--- config.mk ---
export PLATFORM = ihp-sg13g2
export DESIGN_NAME = hsv_core_writeback_flat
export DESIGN_NICKNAME = d
export VERILOG_FILES = /design/src/rtl/hsv_core_writeback_if.sv /design/src/rtl/hsv_core_writeback.sv /design/src/flat_wrapper.sv
export SDC_FILE = /design/constraint.sdc
export NUM_CORES = 1
export LEC_CHECK = 0
export BUFFER_PORTS_ARGS = -buffer_cell sg13g2_buf_2
export CORE_ASPECT_RATIO = 0.7
export CORE_MARGIN = 22
export CORE_UTILIZATION = 53
export DETAILED_ROUTE_END_ITERATION = 10
export GPL_ROUTABILITY_DRIVEN = 0
export PLACE_DENSITY = 0.88
export SETUP_SLACK_MARGIN = 0.2
export SYNTH_ARGS = -nofsm -noshare
export SYNTH_HDL_FRONTEND = slang
export SYNTH_SLANG_ARGS = --single-unit
--- constraint.sdc ---
create_clock -name clk_core -period 3 [get_ports clk_core]
set_input_delay 0.6 -clock clk_core [delete_from_list [all_inputs] [get_ports clk_core]]
set_output_delay 0.6 -clock clk_core [all_outputs]
set_load 0.01 [all_outputs]
--- src/rtl/hsv_core_writeback_if.sv ---
// Result channels from the four execution units into the writeback stage.
// The master side is the execution unit; the slave side is writeback.
interface hsv_core_writeback_if #(
    parameter int XLEN  = 32,
    parameter int REG_W = 5
);
    logic             alu_valid_i;
    logic             alu_ready_o;
    logic [REG_W-1:0] alu_rd_addr;
    logic [XLEN-1:0]  alu_result;
    logic             alu_write_rd;

    logic             branch_valid_i;
    logic             branch_ready_o;
    logic [REG_W-1:0] branch_rd_addr;
    logic [XLEN-1:0]  branch_result;
    logic             branch_write_rd;

    logic             ctrl_status_valid_i;
    logic             ctrl_status_ready_o;
    logic [REG_W-1:0] ctrl_status_rd_addr;
    logic [XLEN-1:0]  ctrl_status_result;
    logic             ctrl_status_write_rd;

    logic             mem_valid_i;
    logic             mem_ready_o;
    logic [REG_W-1:0] mem_rd_addr;
    logic [XLEN-1:0]  mem_result;
    logic             mem_write_rd;

    modport master (
        output alu_valid_i, alu_rd_addr, alu_result, alu_write_rd,
        output branch_valid_i, branch_rd_addr, branch_result, branch_write_rd,
        output ctrl_status_valid_i, ctrl_status_rd_addr, ctrl_status_result, ctrl_status_write_rd,
        output mem_valid_i, mem_rd_addr, mem_result, mem_write_rd,
        input  alu_ready_o, branch_ready_o, ctrl_status_ready_o, mem_ready_o
    );

    modport slave (
        input  alu_valid_i, alu_rd_addr, alu_result, alu_write_rd,
        input  branch_valid_i, branch_rd_addr, branch_result, branch_write_rd,
        input  ctrl_status_valid_i, ctrl_status_rd_addr, ctrl_status_result, ctrl_status_write_rd,
        input  mem_valid_i, mem_rd_addr, mem_result, mem_write_rd,
        output alu_ready_o, branch_ready_o, ctrl_status_ready_o, mem_ready_o
    );
endinterface

--- src/rtl/hsv_core_writeback.sv ---
// Writeback stage: round-robin arbitration of execution-unit results onto the
// single regfile write port, with retire counting and flush acknowledge.
module hsv_core_writeback #(
    parameter int XLEN  = 32,
    parameter int REG_W = 5,
    parameter int CNT_W = 64
) (
    input  logic                 clk_core,
    input  logic                 rst_core_n,
    input  logic                 flush_req,
    output logic                 flush_ack,
    hsv_core_writeback_if.slave  res,
    output logic [REG_W-1:0]     wr_addr,
    output logic [XLEN-1:0]      wr_data,
    output logic                 wr_en,
    output logic                 retire_o,
    output logic [CNT_W-1:0]     retired_count
);
    logic [1:0]       r_last;
    logic             r_wr_en;
    logic [REG_W-1:0] r_wr_addr;
    logic [XLEN-1:0]  r_wr_data;
    logic             r_retire;
    logic [CNT_W-1:0] r_count;
    logic             r_flush_ack;

    logic [3:0]       w_valid;
    logic [1:0]       w_cand;
    logic [1:0]       w_grant_idx;
    logic             w_grant_vld;
    logic             w_accept;
    logic [REG_W-1:0] w_sel_rd;
    logic [XLEN-1:0]  w_sel_result;
    logic             w_sel_write_rd;

    assign w_valid = {res.mem_valid_i, res.ctrl_status_valid_i,
                      res.branch_valid_i, res.alu_valid_i};

    // Round-robin search; walking offsets high to low lets the nearest valid unit win.
    always_comb begin
        w_grant_vld = 1'b0;
        w_grant_idx = r_last;
        w_cand      = r_last;
        for (int i = 4; i >= 1; i--) begin
            w_cand      = r_last + 2'(i);
            w_grant_vld = w_grant_vld | w_valid[w_cand];
            w_grant_idx = w_valid[w_cand] ? w_cand : w_grant_idx;
        end
        w_accept = w_grant_vld & ~flush_req;
    end

    // Payload select for the granted unit.
    always_comb begin
        w_sel_rd       = res.alu_rd_addr;
        w_sel_result   = res.alu_result;
        w_sel_write_rd = res.alu_write_rd;
        case (w_grant_idx)
            2'd0: begin
                w_sel_rd       = res.alu_rd_addr;
                w_sel_result   = res.alu_result;
                w_sel_write_rd = res.alu_write_rd;
            end
            2'd1: begin
                w_sel_rd       = res.branch_rd_addr;
                w_sel_result   = res.branch_result;
                w_sel_write_rd = res.branch_write_rd;
            end
            2'd2: begin
                w_sel_rd       = res.ctrl_status_rd_addr;
                w_sel_result   = res.ctrl_status_result;
                w_sel_write_rd = res.ctrl_status_write_rd;
            end
            2'd3: begin
                w_sel_rd       = res.mem_rd_addr;
                w_sel_result   = res.mem_result;
                w_sel_write_rd = res.mem_write_rd;
            end
            default: begin
                w_sel_rd       = res.alu_rd_addr;
                w_sel_result   = res.alu_result;
                w_sel_write_rd = res.alu_write_rd;
            end
        endcase
    end

    assign res.alu_ready_o         = w_accept & (w_grant_idx == 2'd0);
    assign res.branch_ready_o      = w_accept & (w_grant_idx == 2'd1);
    assign res.ctrl_status_ready_o = w_accept & (w_grant_idx == 2'd2);
    assign res.mem_ready_o         = w_accept & (w_grant_idx == 2'd3);

    // Output register; x0 writes retire but never assert the write enable.
    always_ff @(posedge clk_core or negedge rst_core_n) begin
        if (!rst_core_n) begin
            r_last      <= 2'd3;
            r_wr_en     <= 1'b0;
            r_wr_addr   <= '0;
            r_wr_data   <= '0;
            r_retire    <= 1'b0;
            r_count     <= '0;
            r_flush_ack <= 1'b0;
        end else begin
            r_flush_ack <= flush_req;
            if (w_accept) begin
                r_last    <= w_grant_idx;
                r_wr_en   <= w_sel_write_rd & (w_sel_rd != '0);
                r_wr_addr <= w_sel_rd;
                r_wr_data <= w_sel_result;
                r_retire  <= 1'b1;
                r_count   <= r_count + CNT_W'(1);
            end else begin
                r_wr_en   <= 1'b0;
                r_retire  <= 1'b0;
            end
        end
    end

    assign wr_en         = r_wr_en;
    assign wr_addr       = r_wr_addr;
    assign wr_data       = r_wr_data;
    assign retire_o      = r_retire;
    assign retired_count = r_count;
    assign flush_ack     = r_flush_ack;
endmodule

--- src/flat_wrapper.sv ---
// flat-port wrapper written by rule: the top's interface ports become plain ports
module hsv_core_writeback_flat 
#(
    parameter int XLEN  = 32,
    parameter int REG_W = 5,
    parameter int CNT_W = 64
)
  (clk_core, rst_core_n, flush_req, flush_ack, wr_addr, wr_data, wr_en, retire_o, retired_count, res_alu_valid_i, res_alu_rd_addr, res_alu_result, res_alu_write_rd, res_branch_valid_i, res_branch_rd_addr, res_branch_result, res_branch_write_rd, res_ctrl_status_valid_i, res_ctrl_status_rd_addr, res_ctrl_status_result, res_ctrl_status_write_rd, res_mem_valid_i, res_mem_rd_addr, res_mem_result, res_mem_write_rd, res_alu_ready_o, res_branch_ready_o, res_ctrl_status_ready_o, res_mem_ready_o);
  hsv_core_writeback_if #(.XLEN(XLEN), .REG_W(REG_W)) res_i ();
  input  logic clk_core;
  input  logic rst_core_n;
  input  logic flush_req;
  output logic flush_ack;
  output logic [REG_W-1:0] wr_addr;
  output logic [XLEN-1:0] wr_data;
  output logic wr_en;
  output logic retire_o;
  output logic [CNT_W-1:0] retired_count;
  input wire logic [$bits(res_i.alu_valid_i)-1:0] res_alu_valid_i;
  input wire logic [$bits(res_i.alu_rd_addr)-1:0] res_alu_rd_addr;
  input wire logic [$bits(res_i.alu_result)-1:0] res_alu_result;
  input wire logic [$bits(res_i.alu_write_rd)-1:0] res_alu_write_rd;
  input wire logic [$bits(res_i.branch_valid_i)-1:0] res_branch_valid_i;
  input wire logic [$bits(res_i.branch_rd_addr)-1:0] res_branch_rd_addr;
  input wire logic [$bits(res_i.branch_result)-1:0] res_branch_result;
  input wire logic [$bits(res_i.branch_write_rd)-1:0] res_branch_write_rd;
  input wire logic [$bits(res_i.ctrl_status_valid_i)-1:0] res_ctrl_status_valid_i;
  input wire logic [$bits(res_i.ctrl_status_rd_addr)-1:0] res_ctrl_status_rd_addr;
  input wire logic [$bits(res_i.ctrl_status_result)-1:0] res_ctrl_status_result;
  input wire logic [$bits(res_i.ctrl_status_write_rd)-1:0] res_ctrl_status_write_rd;
  input wire logic [$bits(res_i.mem_valid_i)-1:0] res_mem_valid_i;
  input wire logic [$bits(res_i.mem_rd_addr)-1:0] res_mem_rd_addr;
  input wire logic [$bits(res_i.mem_result)-1:0] res_mem_result;
  input wire logic [$bits(res_i.mem_write_rd)-1:0] res_mem_write_rd;
  output wire logic [$bits(res_i.alu_ready_o)-1:0] res_alu_ready_o;
  output wire logic [$bits(res_i.branch_ready_o)-1:0] res_branch_ready_o;
  output wire logic [$bits(res_i.ctrl_status_ready_o)-1:0] res_ctrl_status_ready_o;
  output wire logic [$bits(res_i.mem_ready_o)-1:0] res_mem_ready_o;
  assign res_i.alu_valid_i = res_alu_valid_i;
  assign res_i.alu_rd_addr = res_alu_rd_addr;
  assign res_i.alu_result = res_alu_result;
  assign res_i.alu_write_rd = res_alu_write_rd;
  assign res_i.branch_valid_i = res_branch_valid_i;
  assign res_i.branch_rd_addr = res_branch_rd_addr;
  assign res_i.branch_result = res_branch_result;
  assign res_i.branch_write_rd = res_branch_write_rd;
  assign res_i.ctrl_status_valid_i = res_ctrl_status_valid_i;
  assign res_i.ctrl_status_rd_addr = res_ctrl_status_rd_addr;
  assign res_i.ctrl_status_result = res_ctrl_status_result;
  assign res_i.ctrl_status_write_rd = res_ctrl_status_write_rd;
  assign res_i.mem_valid_i = res_mem_valid_i;
  assign res_i.mem_rd_addr = res_mem_rd_addr;
  assign res_i.mem_result = res_mem_result;
  assign res_i.mem_write_rd = res_mem_write_rd;
  assign res_alu_ready_o = res_i.alu_ready_o;
  assign res_branch_ready_o = res_i.branch_ready_o;
  assign res_ctrl_status_ready_o = res_i.ctrl_status_ready_o;
  assign res_mem_ready_o = res_i.mem_ready_o;
  hsv_core_writeback #(.XLEN(XLEN), .REG_W(REG_W), .CNT_W(CNT_W)) u_core (.clk_core(clk_core), .rst_core_n(rst_core_n), .flush_req(flush_req), .flush_ack(flush_ack), .res(res_i), .wr_addr(wr_addr), .wr_data(wr_data), .wr_en(wr_en), .retire_o(retire_o), .retired_count(retired_count));
endmodule
Word-level counts from Yosys, hierarchy flattened
Cells that the tools add are included.
{ "word_totals": {"ff_bits": 106, "in_bits": 159, "output_inout_bits": 108} }
{ "op_classes": {"add_sub_neg": 4, "n_lt_le_gt_ge": 4, "n_eq_ne": 3, "n_mux": 16, "bitwise": 10, "n_reduce_logical": 2} }
{ "op_table": {"columns": ["op", "n"], "rows": [
  ["$pmux 32 s4", 1],
  ["$add 64x1->64 const B", 1],
  ["$pmux 5 s4", 1],
  ["$lt 2x3->1 const B", 4],
  ["$bmux 1 s2", 4],
  ["$and 1x1->1", 6],
  ["$mux 1", 6],
  ["$mux 2", 3],
  ["$reduce_bool 5->1", 1],
  ["$add 2x2->2 const B", 2],
  ["$eq 2x2->1 const B", 2],
  ["$pmux 1 s4", 1],
  ["$or 1x1->1", 3],
  ["$add 2x1->2 const B", 1],
  ["$eq 2x1->1 const B", 1],
  ["$logic_not 2->1", 1],
  ["$not 1->1", 1]
]} }

Longest topological paths before layout
Gate-level depths: netlist of the first run.
{ "depth": {"depth_word": 11, "depth_mapped": 9, "ltp_nobuf": 6} }

Worst setup path before layout of the first run
No wires, ideal clock.
{ "synth_timing": {"path_type": "input to output", "startpoint": "input port res_ctrl_status_valid_i", "endpoint": "output port res_ctrl_status_ready_o", "t_arrival_ns": 1.469, "slack_ns": 0.931, "stages": 7, "path_cell_list": "or2_1 -> a21oi_1 -> nor2_1 -> buf_1 -> buf_4 -> buf_2 -> and3_1"} }
{ "synth_between": {"elab_chain_cells": 7} }
{ "synth_rtl": {"columns": ["element", "line", "text"], "rows": [
  ["start, declared", "flat_wrapper.sv:27", "input wire logic [$bits(res_i.ctrl_status_valid_i)-1:0] res_ctrl_status_valid_i;"],
  ["$bmux 1 s2 (on tied branches)", "hsv_core_writeback.sv:46, hsv_core_writeback.sv:47", null],
  ["$mux 1 (on tied branches)", "hsv_core_writeback.sv:46, hsv_core_writeback.sv:47", null],
  ["$mux 2 or $or 1x1->1 (tied branches) (3 in series)", "hsv_core_writeback.sv:47, hsv_core_writeback.sv:46", null],
  ["$eq 2x2->1 or $and 1x1->1 (tied branches)", "hsv_core_writeback.sv:88, hsv_core_writeback.sv:49", null],
  ["$and 1x1->1 (*)", "hsv_core_writeback.sv:88", "assign res.ctrl_status_ready_o = w_accept & (w_grant_idx == 2'd2);"],
  ["end, declared", "flat_wrapper.sv:37", "output wire logic [$bits(res_i.ctrl_status_ready_o)-1:0] res_ctrl_status_ready_o;"]
]} }
Every way passes the cells marked *; elsewhere a longest branch is shown, timed or not. The select of a mux whose other input is x is not followed.

Final worst setup path of the first run
{ "layout_timing": {"startpoint": "input port res_branch_valid_i", "endpoint": "output port res_ctrl_status_ready_o"} }
{ "layout_between": {"elab_chain_cells": 7} }
{ "layout_rtl": {"columns": ["element", "line", "text"], "rows": [
  ["start, declared", "flat_wrapper.sv:23", "input wire logic [$bits(res_i.branch_valid_i)-1:0] res_branch_valid_i;"],
  ["$bmux 1 s2 (on tied branches)", "hsv_core_writeback.sv:46, hsv_core_writeback.sv:47", null],
  ["$mux 1 (on tied branches)", "hsv_core_writeback.sv:46, hsv_core_writeback.sv:47", null],
  ["$mux 2 or $or 1x1->1 (tied branches) (3 in series)", "hsv_core_writeback.sv:47, hsv_core_writeback.sv:46", null],
  ["$eq 2x2->1 or $and 1x1->1 (tied branches)", "hsv_core_writeback.sv:88, hsv_core_writeback.sv:49", null],
  ["$and 1x1->1 (*)", "hsv_core_writeback.sv:88", null]
]} }
Marked as above.

==> impl_metrics.json, run 1 <==
{
  "via_per_inst": 6.19,
  "dp_hpwl_um": 21700,
  "post_synth_mux_area_share_pct": 21.3,
  "clock-sinks": 106,
  "crit_top_cell": "buf_2",
  "dieArea_um2": 32900,
  "syn_inst": 426,
  "crit_arrival_ns": 1.53,
  "cts_buffers": 17,
  "slowest_delay_ns": 0.36,
  "worst_pin_slew_ns": 0.474,
  "drt-total-wl_um": 25600,
  "crit_chain": "buf_2 -> nand2_1 -> a21oi_1 -> nor3_1 -> and3_1 -> buf_2",
  "violations": "max-fanout violations",
  "finalHoldViolCount": 0,
  "dr_total_vias": 4569,
  "coreArea_um2": 18500,
  "critPathLaunchType": "primary input",
  "synth_cell_type_count": 32,
  "io_buffers": 266,
  "start_util_pct": 53.7,
  "finalNetCount": 893,
  "synth-seq-area-share_pct": 52.2,
  "route.detailed.drc": 0,
  "final_max_slew_viol_count": 0,
  "powerDensity_nw_per_um2": 381,
  "io-pin-count": 267,
  "cts-resized-gates": 0,
  "end_kind": "primary output",
  "yosys.area_share.simple_pct": 13.4,
  "cts-root-buf": "buf_8",
  "clk_pin_slew_ns": 0.03,
  "hold_path_class": "flip-flop to flip-flop",
  "num_rows": 30,
  "antenna_found_initial": 0,
  "cpMaxStageDelayCell": "nor3_1",
  "clock_path_buffers": 2,
  "maxSlewHeadroom_pct": 81.1,
  "drive_gt1_share_pct": 40.2,
  "yosys_warnings": 1,
  "crit_family": "simple AND/OR/NAND/NOR gates",
  "cp_max_fo": 7,
  "worst_slack_ns": 0.874,
  "fmax_ghz": 0.470,
  "postRouteAntennaNets": 0,
  "grt_max_degree": 17,
  "setup_violations": 0,
  "synth-xor-area-share_pct": 9.34,
  "vdd_drop_max_uv": 2910,
  "drt_pass1_iterations": 4,
  "drt-metal2-wl_um": 12800,
  "layout_min_cycle_time_ns": 2.13,
  "grt_pass1_vias": 4878,
  "setup_tns_ns": 0,
  "post-place-ws_ns": 0.639,
  "crit_buf_inv": 2,
  "r2r_slack_ns": 0.94,
  "finClkSkew_ns": 0.00922,
  "crit_cells": 6,
  "track_usage_pct": 10.2,
  "netlist_area_um2": 9940,
  "area_growth_pct": 33.6,
  "timing.rr.start": "u_core.retired_count[9]",
  "cts_tree": "done",
  "drv_fanout": 1,
  "syn_nets": 585,
  "final.period_utilization_pct": 70.9,
  "grt_pass1_wl_um": 37800,
  "initialDrtViolationCount": 275,
  "synth-compound-area-share_pct": 0.949,
  "p_leak_nw": 445,
  "ys_seq_elements": 106,
  "htreeDepth": 4,
  "cts_setup_buffers": 0,
  "status": "complete, but fails checks",
  "endpoint": "res_ctrl_status_ready_o",
  "die_width_um": 208,
  "antennaDiodeCount": 0,
  "taps": 0,
  "reg2reg_to": "u_core.retired_count[48]",
  "routedWlPerCell_um": 34.8,
  "synth_comb_area_leader": "multiplexers",
  "hold_buffers": 0,
  "overflow": 0,
  "crit_path_start": "res_branch_valid_i",
  "nFillCells": 743,
  "synth_top_flop_cell": "dfrbpq_1",
  "r2r_cells": 7,
  "maxCapViolCount": 0,
  "routed-wl-metal3_um": 12300,
  "die_y_um": 159,
  "crit_type": "primary input to primary output",
  "clk_latency_ns": 0.29,
  "rsz0062_at_grt": "no",
  "metal4_length_um": 561,
  "synth.avg_cell_area_um2": 23.3,
  "required_ns": 2.40
}
-- cells in the final DEF, fill, tap and decap left out --
| cell | n |
|---|---|
| buf_2 | 270 |
| dfrbpq_1 | 106 |
| xnor2_1 | 50 |
| mux2_1 | 41 |
| buf_1 | 41 |
| mux4_1 | 36 |
| nand2_1 | 25 |
| nand4_1 | 24 |
| nand3_1 | 20 |
| and2_1 | 18 |
| inv_1 | 16 |
| buf_16 | 16 |
| xor2_1 | 14 |
| nor2_1 | 9 |
| and4_1 | 9 |
| nor3_1 | 7 |
| o21ai_1 | 5 |
| a21oi_1 | 4 |
| and3_1 | 4 |
| nand2b_1 | 3 |
| nor2b_1 | 3 |
| nor4_1 | 2 |
| nor4_2 | 2 |
| nor2_2 | 2 |
| or3_1 | 2 |
| buf_8 | 2 |
| or4_2 | 1 |
| or2_1 | 1 |
| or2_2 | 1 |
| nor2b_2 | 1 |
| nor3_2 | 1 |
| a21o_1 | 1 |
| buf_4 | 1 |
-- cells in the mapped netlist, drive strengths merged (5+ instances only) --
master,instances,share of area (%)
xor2,14,2.0
and2,18,1.6
and4,9,1.3
nor3,8,0.80
buf,24,2.3
dfrbpq,106,52
nand4,24,2.6
o21ai,5,0.46
nand3,20,1.8
mux4,36,14
nor2,11,0.88
inv,10,0.55
mux2,41,7.5
nand2,25,1.8
xnor2,50,7.3
-- power breakdown --
group / switching, W / internal, W / total (W)
sequential: 0.000128 / 0.00232 / 0.00245
clock: 0.000392 / 0.000803 / 0.00120
combinational: 0.000568 / 0.000851 / 0.00142
-- layer usage --
layer | track usage [%] | share of wire [%] | vias to the layer above
Metal1 | - | - | 2288
Metal2 | 23.8 | 50 | 2164
Metal3 | 17.3 | 48 | 117
Metal4 | 0.159 | 2.2 | 0
Metal5 | 0 | 0 | -
-- per-stage QoR --
step / hold slack, ns / cells / cell area, um2 / utilization [%] / power (W)
after floorplan: 0.286 / 426 / 9940 / - / 0.00334
final: 0.285 / 738 / 13300 / 71.8 / 0.00507
after detailed placement: 0.278 / 715 / 12500 / 67.5 / 0.00389
after global placement: 0.270 / 715 / 12500 / 67.5 / 0.00383
after CTS: 0.286 / 738 / 13300 / 71.8 / 0.00509
after global routing: 0.297 / 738 / 13300 / 71.8 / 0.00523
-- how the worst min path moves through the flow --
stage                             start                  endpoint  slack [ns]  depth (start not counted)
2_1_floorplan  u_core.retired_count[63]  u_core.retired_count[63]        0.29                          1
3_3_place_gp   u_core.retired_count[63]  u_core.retired_count[63]        0.27                          1
3_5_place_dp          u_core.wr_addr[3]         u_core.wr_addr[3]        0.28                          2
4_1_cts               u_core.wr_addr[3]         u_core.wr_addr[3]        0.29                          2
5_1_grt        u_core.retired_count[60]  u_core.retired_count[60]        0.30                          1
6_report              u_core.wr_addr[3]         u_core.wr_addr[3]        0.28                          2
-- worst register-to-register path: stages, from the launching register on --
cell and delay [ns]:
dfrbpq_1 0.24, nand4_1 0.24, nor4_2 0.25, nand4_1 0.22, nor3_1 0.44, buf_1 0.27, nand4_1 0.17, xnor2_1 0.11
-- cell families after synthesis --
| kind of cell | count (synthesis) |
|---|---|
| AND/OR/NAND/NOR | 135 |
| buffers and inverters | 34 |
| AO/OA/AOI/OAI | 10 |
| flip-flops | 106 |
| multiplexers | 77 |
| XOR/XNOR | 64 |
-- state kept, by name, summed over array words and instances, names as in the netlist --
register              flops
u_core.wr_data           32
u_core.retired_count     64
u_core.wr_en              1
u_core.flush_ack          1
u_core.retire_o           1
u_core.r_last             2
u_core.wr_addr            5
-- final cells by class --
cell class              count  area, um2  area share (%)
multi-input cells         286       4470            33.6
repair buffers            313       2790            21.0
clock buffers              17        749            5.64
inverters                  10       54.4           0.410
flip-flops and latches    106       5190            39.1
clock inverters             6       32.7           0.246
Note: power is estimated with default switching activity, not from simulation.
==> inputs of run 2 (changes only) <==
- CORE_UTILIZATION: 53 -> 49
- PLACE_DENSITY: 0.88 -> 0.82
- clock period: 3 -> 2.18 ns (I/O delays scaled with it)
==> impl_metrics.json, run 2 (synthesis results as in run 1) <==
{
  "clock-sinks": 106,
  "powerDensity_nw_per_um2": 524,
  "required_ns": 2.34,
  "r2r_cells": 9,
  "io-pin-count": 267,
  "endpoint": "u_core.retired_count[48]",
  "status": "complete, but fails checks",
  "crit_type": "flip-flop to flip-flop",
  "drt-total-wl_um": 26600,
  "vdd_drop_max_uv": 4320,
  "taps": 0,
  "crit_path_start": "u_core.retired_count[8]",
  "postRouteAntennaNets": 0,
  "grt_max_degree": 17,
  "final_common_cell": "buf_2",
  "clk_pin_slew_ns": 0.03,
  "maxSlewHeadroom_pct": 85.1,
  "fin_util_pct": 67.2,
  "drv_fanout": 1,
  "cts_tree": "done",
  "dieArea_um2": 35000,
  "finalHoldViolCount": 0,
  "maxCapViolCount": 0,
  "coreArea_um2": 19900,
  "overflow": 0,
  "layout_min_cycle_time_ns": 1.84,
  "worst_pin_slew_ns": 0.373,
  "timing.rr.start": "u_core.retired_count[8]",
  "cts-root-buf": "buf_8",
  "final_max_slew_viol_count": 0,
  "critPathLaunchType": "flip-flop",
  "dr_total_vias": 4574,
  "io_buffers": 266,
  "die_y_um": 163,
  "finalNetCount": 901,
  "drive_gt1_share_pct": 40.5,
  "grt_pass1_vias": 4975,
  "p_leak_nw": 521,
  "initialDrtViolationCount": 270,
  "clk_latency_ns": 0.29,
  "nFillCells": 887,
  "drt-metal2-wl_um": 12400,
  "metal4_length_um": 746,
  "rsz0062_at_grt": "no",
  "track_usage_pct": 9.96,
  "antennaDiodeCount": 0,
  "area_growth_pct": 34.6,
  "num_rows": 31,
  "placedCellCount": 719,
  "setup_violations": 0,
  "route.detailed.drc": 0,
  "dp_hpwl_um": 22300,
  "routedWlPerCell_um": 35.6,
  "finClkSkew_ns": 0.00842,
  "r2r_slack_ns": 0.34,
  "crit_arrival_ns": 2.01,
  "final.period_utilization_pct": 84.6,
  "via_per_inst": 6.13,
  "hold_path_class": "primary input to flip-flop",
  "layout_common_cells": "buf_2 (272), dfrbpq_1 (106), xnor2_1 (50)",
  "end_kind": "flip-flop",
  "clock_path_buffers": 2,
  "drt_pass1_iterations": 5,
  "violations": "max-fanout violations",
  "start_util_pct": 49.9,
  "layout.cells.non_filler": 746,
  "grt_pass1_wl_um": 38300,
  "reg2reg_to": "u_core.retired_count[48]",
  "antenna_found_initial": 0,
  "fmax_ghz": 0.542,
  "cts_buffers": 17,
  "htreeDepth": 4,
  "cp_max_fo": 8,
  "setup_tns_ns": 0,
  "die_width_um": 214,
  "largest_reg_flops": 64,
  "routed-wl-metal3_um": 13400
}
run 2: power breakdown:
part | internal, W | switching [W]
clock network | 0.00111 | 0.000563
registers | 0.00320 | 0.000169
logic | 0.00119 | 0.000789
total | 0.00549 | 0.00152
run 2: worst min-delay path by stage:
stage                                        start                        to  slack [ns]  cells past startpoint
after floorplan           u_core.retired_count[63]  u_core.retired_count[63]        0.29                      1
after global placement    u_core.retired_count[63]  u_core.retired_count[63]        0.27                      1
after CTS                                flush_req          u_core.flush_ack        0.24                      1
after global routing                     flush_req          u_core.flush_ack        0.20                      1
after detailed placement  u_core.retired_count[30]  u_core.retired_count[30]        0.28                      1
final                                    flush_req          u_core.flush_ack        0.25                      1
run 2: worst max-delay path, cell delays in order, from the launching register on:
cell and delay [ns]:
dfrbpq_1 0.25, nand4_1 0.14, buf_2 0.14, nor4_2 0.18
nand4_1 0.22, nor3_1 0.15, buf_1 0.19, buf_1 0.15
nand4_1 0.16, xnor2_1 0.13
run 2: cell type report:
| type | instances | area, um2 | share of cell area [%] |
|---|---|---|---|
| clock inverters | 6 | 32.7 | 0.244 |
| flip-flops and latches | 106 | 5190 | 38.8 |
| multi-input cells | 286 | 4480 | 33.5 |
| clock buffers | 17 | 749 | 5.60 |
| repair buffers | 321 | 2870 | 21.5 |
| inverters | 10 | 54.4 | 0.407 |
run 2: through the flow:
step / instance area, um2 / total power (W) / setup WS, ns / hold slack (ns)
6_report: 13400 / 0.00701 / 0.336 / 0.246
5_1_grt: 13400 / 0.00726 / 0.178 / 0.201
3_3_place_gp: 12500 / 0.00532 / 0.188 / 0.271
2_1_floorplan: 9940 / 0.00460 / 0.439 / 0.286
4_1_cts: 13300 / 0.00705 / 0.222 / 0.239
3_5_place_dp: 12500 / 0.00538 / 0.124 / 0.282
run 2: what timing repair did:
item                       in CTS  in global routing
gates resized for setup         0                  2
setup endpoints to repair       0                 13
hold buffers                    0                  0
setup buffers                   0                  4
hold endpoints to repair        0                  0
run 2: layer usage:
layer   global-route usage [%]  vias up  share of wire, %
Metal5                       0        -             0.072
Metal2                    22.2     2135                47
Metal3                    17.8      134                50
Metal1                       -     2299                 -
Metal4                   0.336        6               2.8
==> inputs of run 3 (changes only) <==
- CORE_UTILIZATION: 49 -> 44
- PLACE_DENSITY: 0.82 -> 0.78
- clock period: 2.18 -> 1.54 ns (I/O delays scaled with it)
==> impl_metrics.json, run 3 (synthesis results as in run 1) <==
{
  "r2r_cells": 16,
  "track_usage_pct": 9.54,
  "htreeDepth": 4,
  "largest_reg_flops": 64,
  "multi_input_comb_area_um2": 4630,
  "area_growth_pct": 50.2,
  "cts_tree": "done",
  "clk_pin_slew_ns": 0.03,
  "overflow": 0,
  "drive_gt1_share_pct": 46.6,
  "critPathLaunchType": "flip-flop",
  "dr_total_vias": 4916,
  "rsz0062_at_grt": "yes",
  "setup_violations": 0,
  "maxSlewHeadroom_pct": 90.6,
  "crit_arrival_ns": 1.70,
  "setup_tns_ns": 0,
  "taps": 0,
  "r2r_slack_ns": 0.02,
  "placedCellCount": 754,
  "crit_type": "flip-flop to flip-flop",
  "grt_pass1_wl_um": 40100,
  "dieArea_um2": 38000,
  "clock_path_buffers": 2,
  "nFillCells": 991,
  "postRouteAntennaNets": 0,
  "grt_pass1_vias": 5205,
  "post-place-ws_ns": -0.128,
  "hold_buffers": 0,
  "required_ns": 1.72,
  "coreArea_um2": 22400,
  "powerDensity_nw_per_um2": 714,
  "layout_min_cycle_time_ns": 1.52,
  "ff_latch_area_um2": 5200,
  "drt_pass1_iterations": 4,
  "status": "complete, but fails checks",
  "worst_slack_ns": 0.0205,
  "hold_end": "u_core.flush_ack",
  "via_per_inst": 5.93,
  "clk_latency_ns": 0.30,
  "fmax_ghz": 0.658,
  "routedWlPerCell_um": 33.9,
  "hold_path_class": "primary input to flip-flop",
  "drt-total-wl_um": 28100,
  "io-pin-count": 267,
  "maxCapViolCount": 0,
  "die_y_um": 170,
  "drv_fanout": 1,
  "cts-root-buf": "buf_8",
  "start_util_pct": 44.4,
  "finClkSkew_ns": 0.00687,
  "layout_common_cells": "buf_2 (284), dfrbpq_1 (103), buf_1 (80)",
  "vdd_drop_max_uv": 6630,
  "final.period_utilization_pct": 98.7,
  "clock-sinks": 106,
  "cp_max_fo": 5,
  "finalHoldViolCount": 0,
  "final_common_cell": "buf_2",
  "finalNetCount": 984,
  "worst_pin_slew_ns": 0.235,
  "reg2reg_to": "u_core.r_last[1]",
  "p_leak_nw": 614,
  "end_kind": "flip-flop",
  "io_buffers": 266,
  "num_rows": 33,
  "hold_start": "flush_req",
  "antenna_found_initial": 0,
  "layout.cells.non_filler": 829,
  "die_width_um": 224,
  "antennaDiodeCount": 0,
  "min_delay_path_depth": 1,
  "timing.rr.start": "u_core.r_last[0]",
  "dp_hpwl_um": 22600,
  "violations": "max-fanout violations",
  "route.detailed.drc": 0,
  "cts_buffers": 17,
  "grt_max_degree": 17,
  "initialDrtViolationCount": 220,
  "final_max_slew_viol_count": 0,
  "hold_slack_ns": 0.120
}
## run 3: cell types whose count changed in the layout (fill, tap and decap cells not counted), sizes merged
cell	delta
buf	+83
## run 3: per-layer routing
metal   up-vias  wire, um  track usage (%)
Metal1     2481         -                -
Metal2     2324     14200             22.9
Metal3      109     13100             15.9
Metal4        2       683            0.190
Metal5        -        39                0
## run 3: worst max-delay path by stage
stage / startpoint / to / slack [ns] / cells after the start
after CTS: u_core.r_last[0] / res_mem_ready_o / 0.05 / 7
after detailed placement: res_ctrl_status_valid_i / u_core.retired_count[54] / -0.13 / 9
after floorplan: res_branch_valid_i / u_core.retired_count[44] / 0.03 / 7
after global routing: u_core.retired_count[11] / u_core.retired_count[54] / -0.1 / 8
after global placement: res_ctrl_status_valid_i / u_core.retired_count[54] / -0.11 / 9
final: u_core.r_last[0] / u_core.r_last[1] / 0.02 / 16
## run 3: area by class of cell
type,instances,area share [%]
clock buffers,17,5.02
clock inverters,6,0.219
inverters,10,0.377
multi-input cells,286,31.0
flip-flops and latches,106,34.8
repair buffers,404,28.6
## run 3: worst max-delay path: stages (launching register included)
cell and delay [ns]:
dfrbpq_2 0.20, and2_1 0.10, nor3_2 0.14, nor2_2 0.07
buf_8 0.08, buf_16 0.07, nor2_2 0.06, buf_1 0.08
buf_1 0.07, buf_2 0.07, buf_2 0.07, buf_2 0.06
buf_2 0.07, buf_2 0.07, buf_2 0.07, buf_2 0.07
a21o_1 0.06
## run 3: through the flow
stage	util (%)	instance area, um2	power (W)
floorplan	-	10000	0.00656
global placement	58.4	13100	0.00775
detailed placement	58.4	13100	0.00783
CTS	63.4	14200	0.0103
global route	66.7	14900	0.0110
finish	66.7	14900	0.0107
## run 3: repair_timing
action	CTS	global route
endpoints found under the setup margin	59	84
setup buffers	21	31
gates resized for setup	34	63
pin swaps	14	21
endpoints found under the hold margin	0	0
## run 3: report_power, final
| part | total (W) | switching [W] | internal [W] |
|---|---|---|---|
| Combinational | 0.00354 | 0.00129 | 0.00225 |
| Clock | 0.00234 | 0.000774 | 0.00157 |
| Sequential | 0.00478 | 0.000247 | 0.00453 |
| Total | 0.0107 | 0.00231 | 0.00834 |
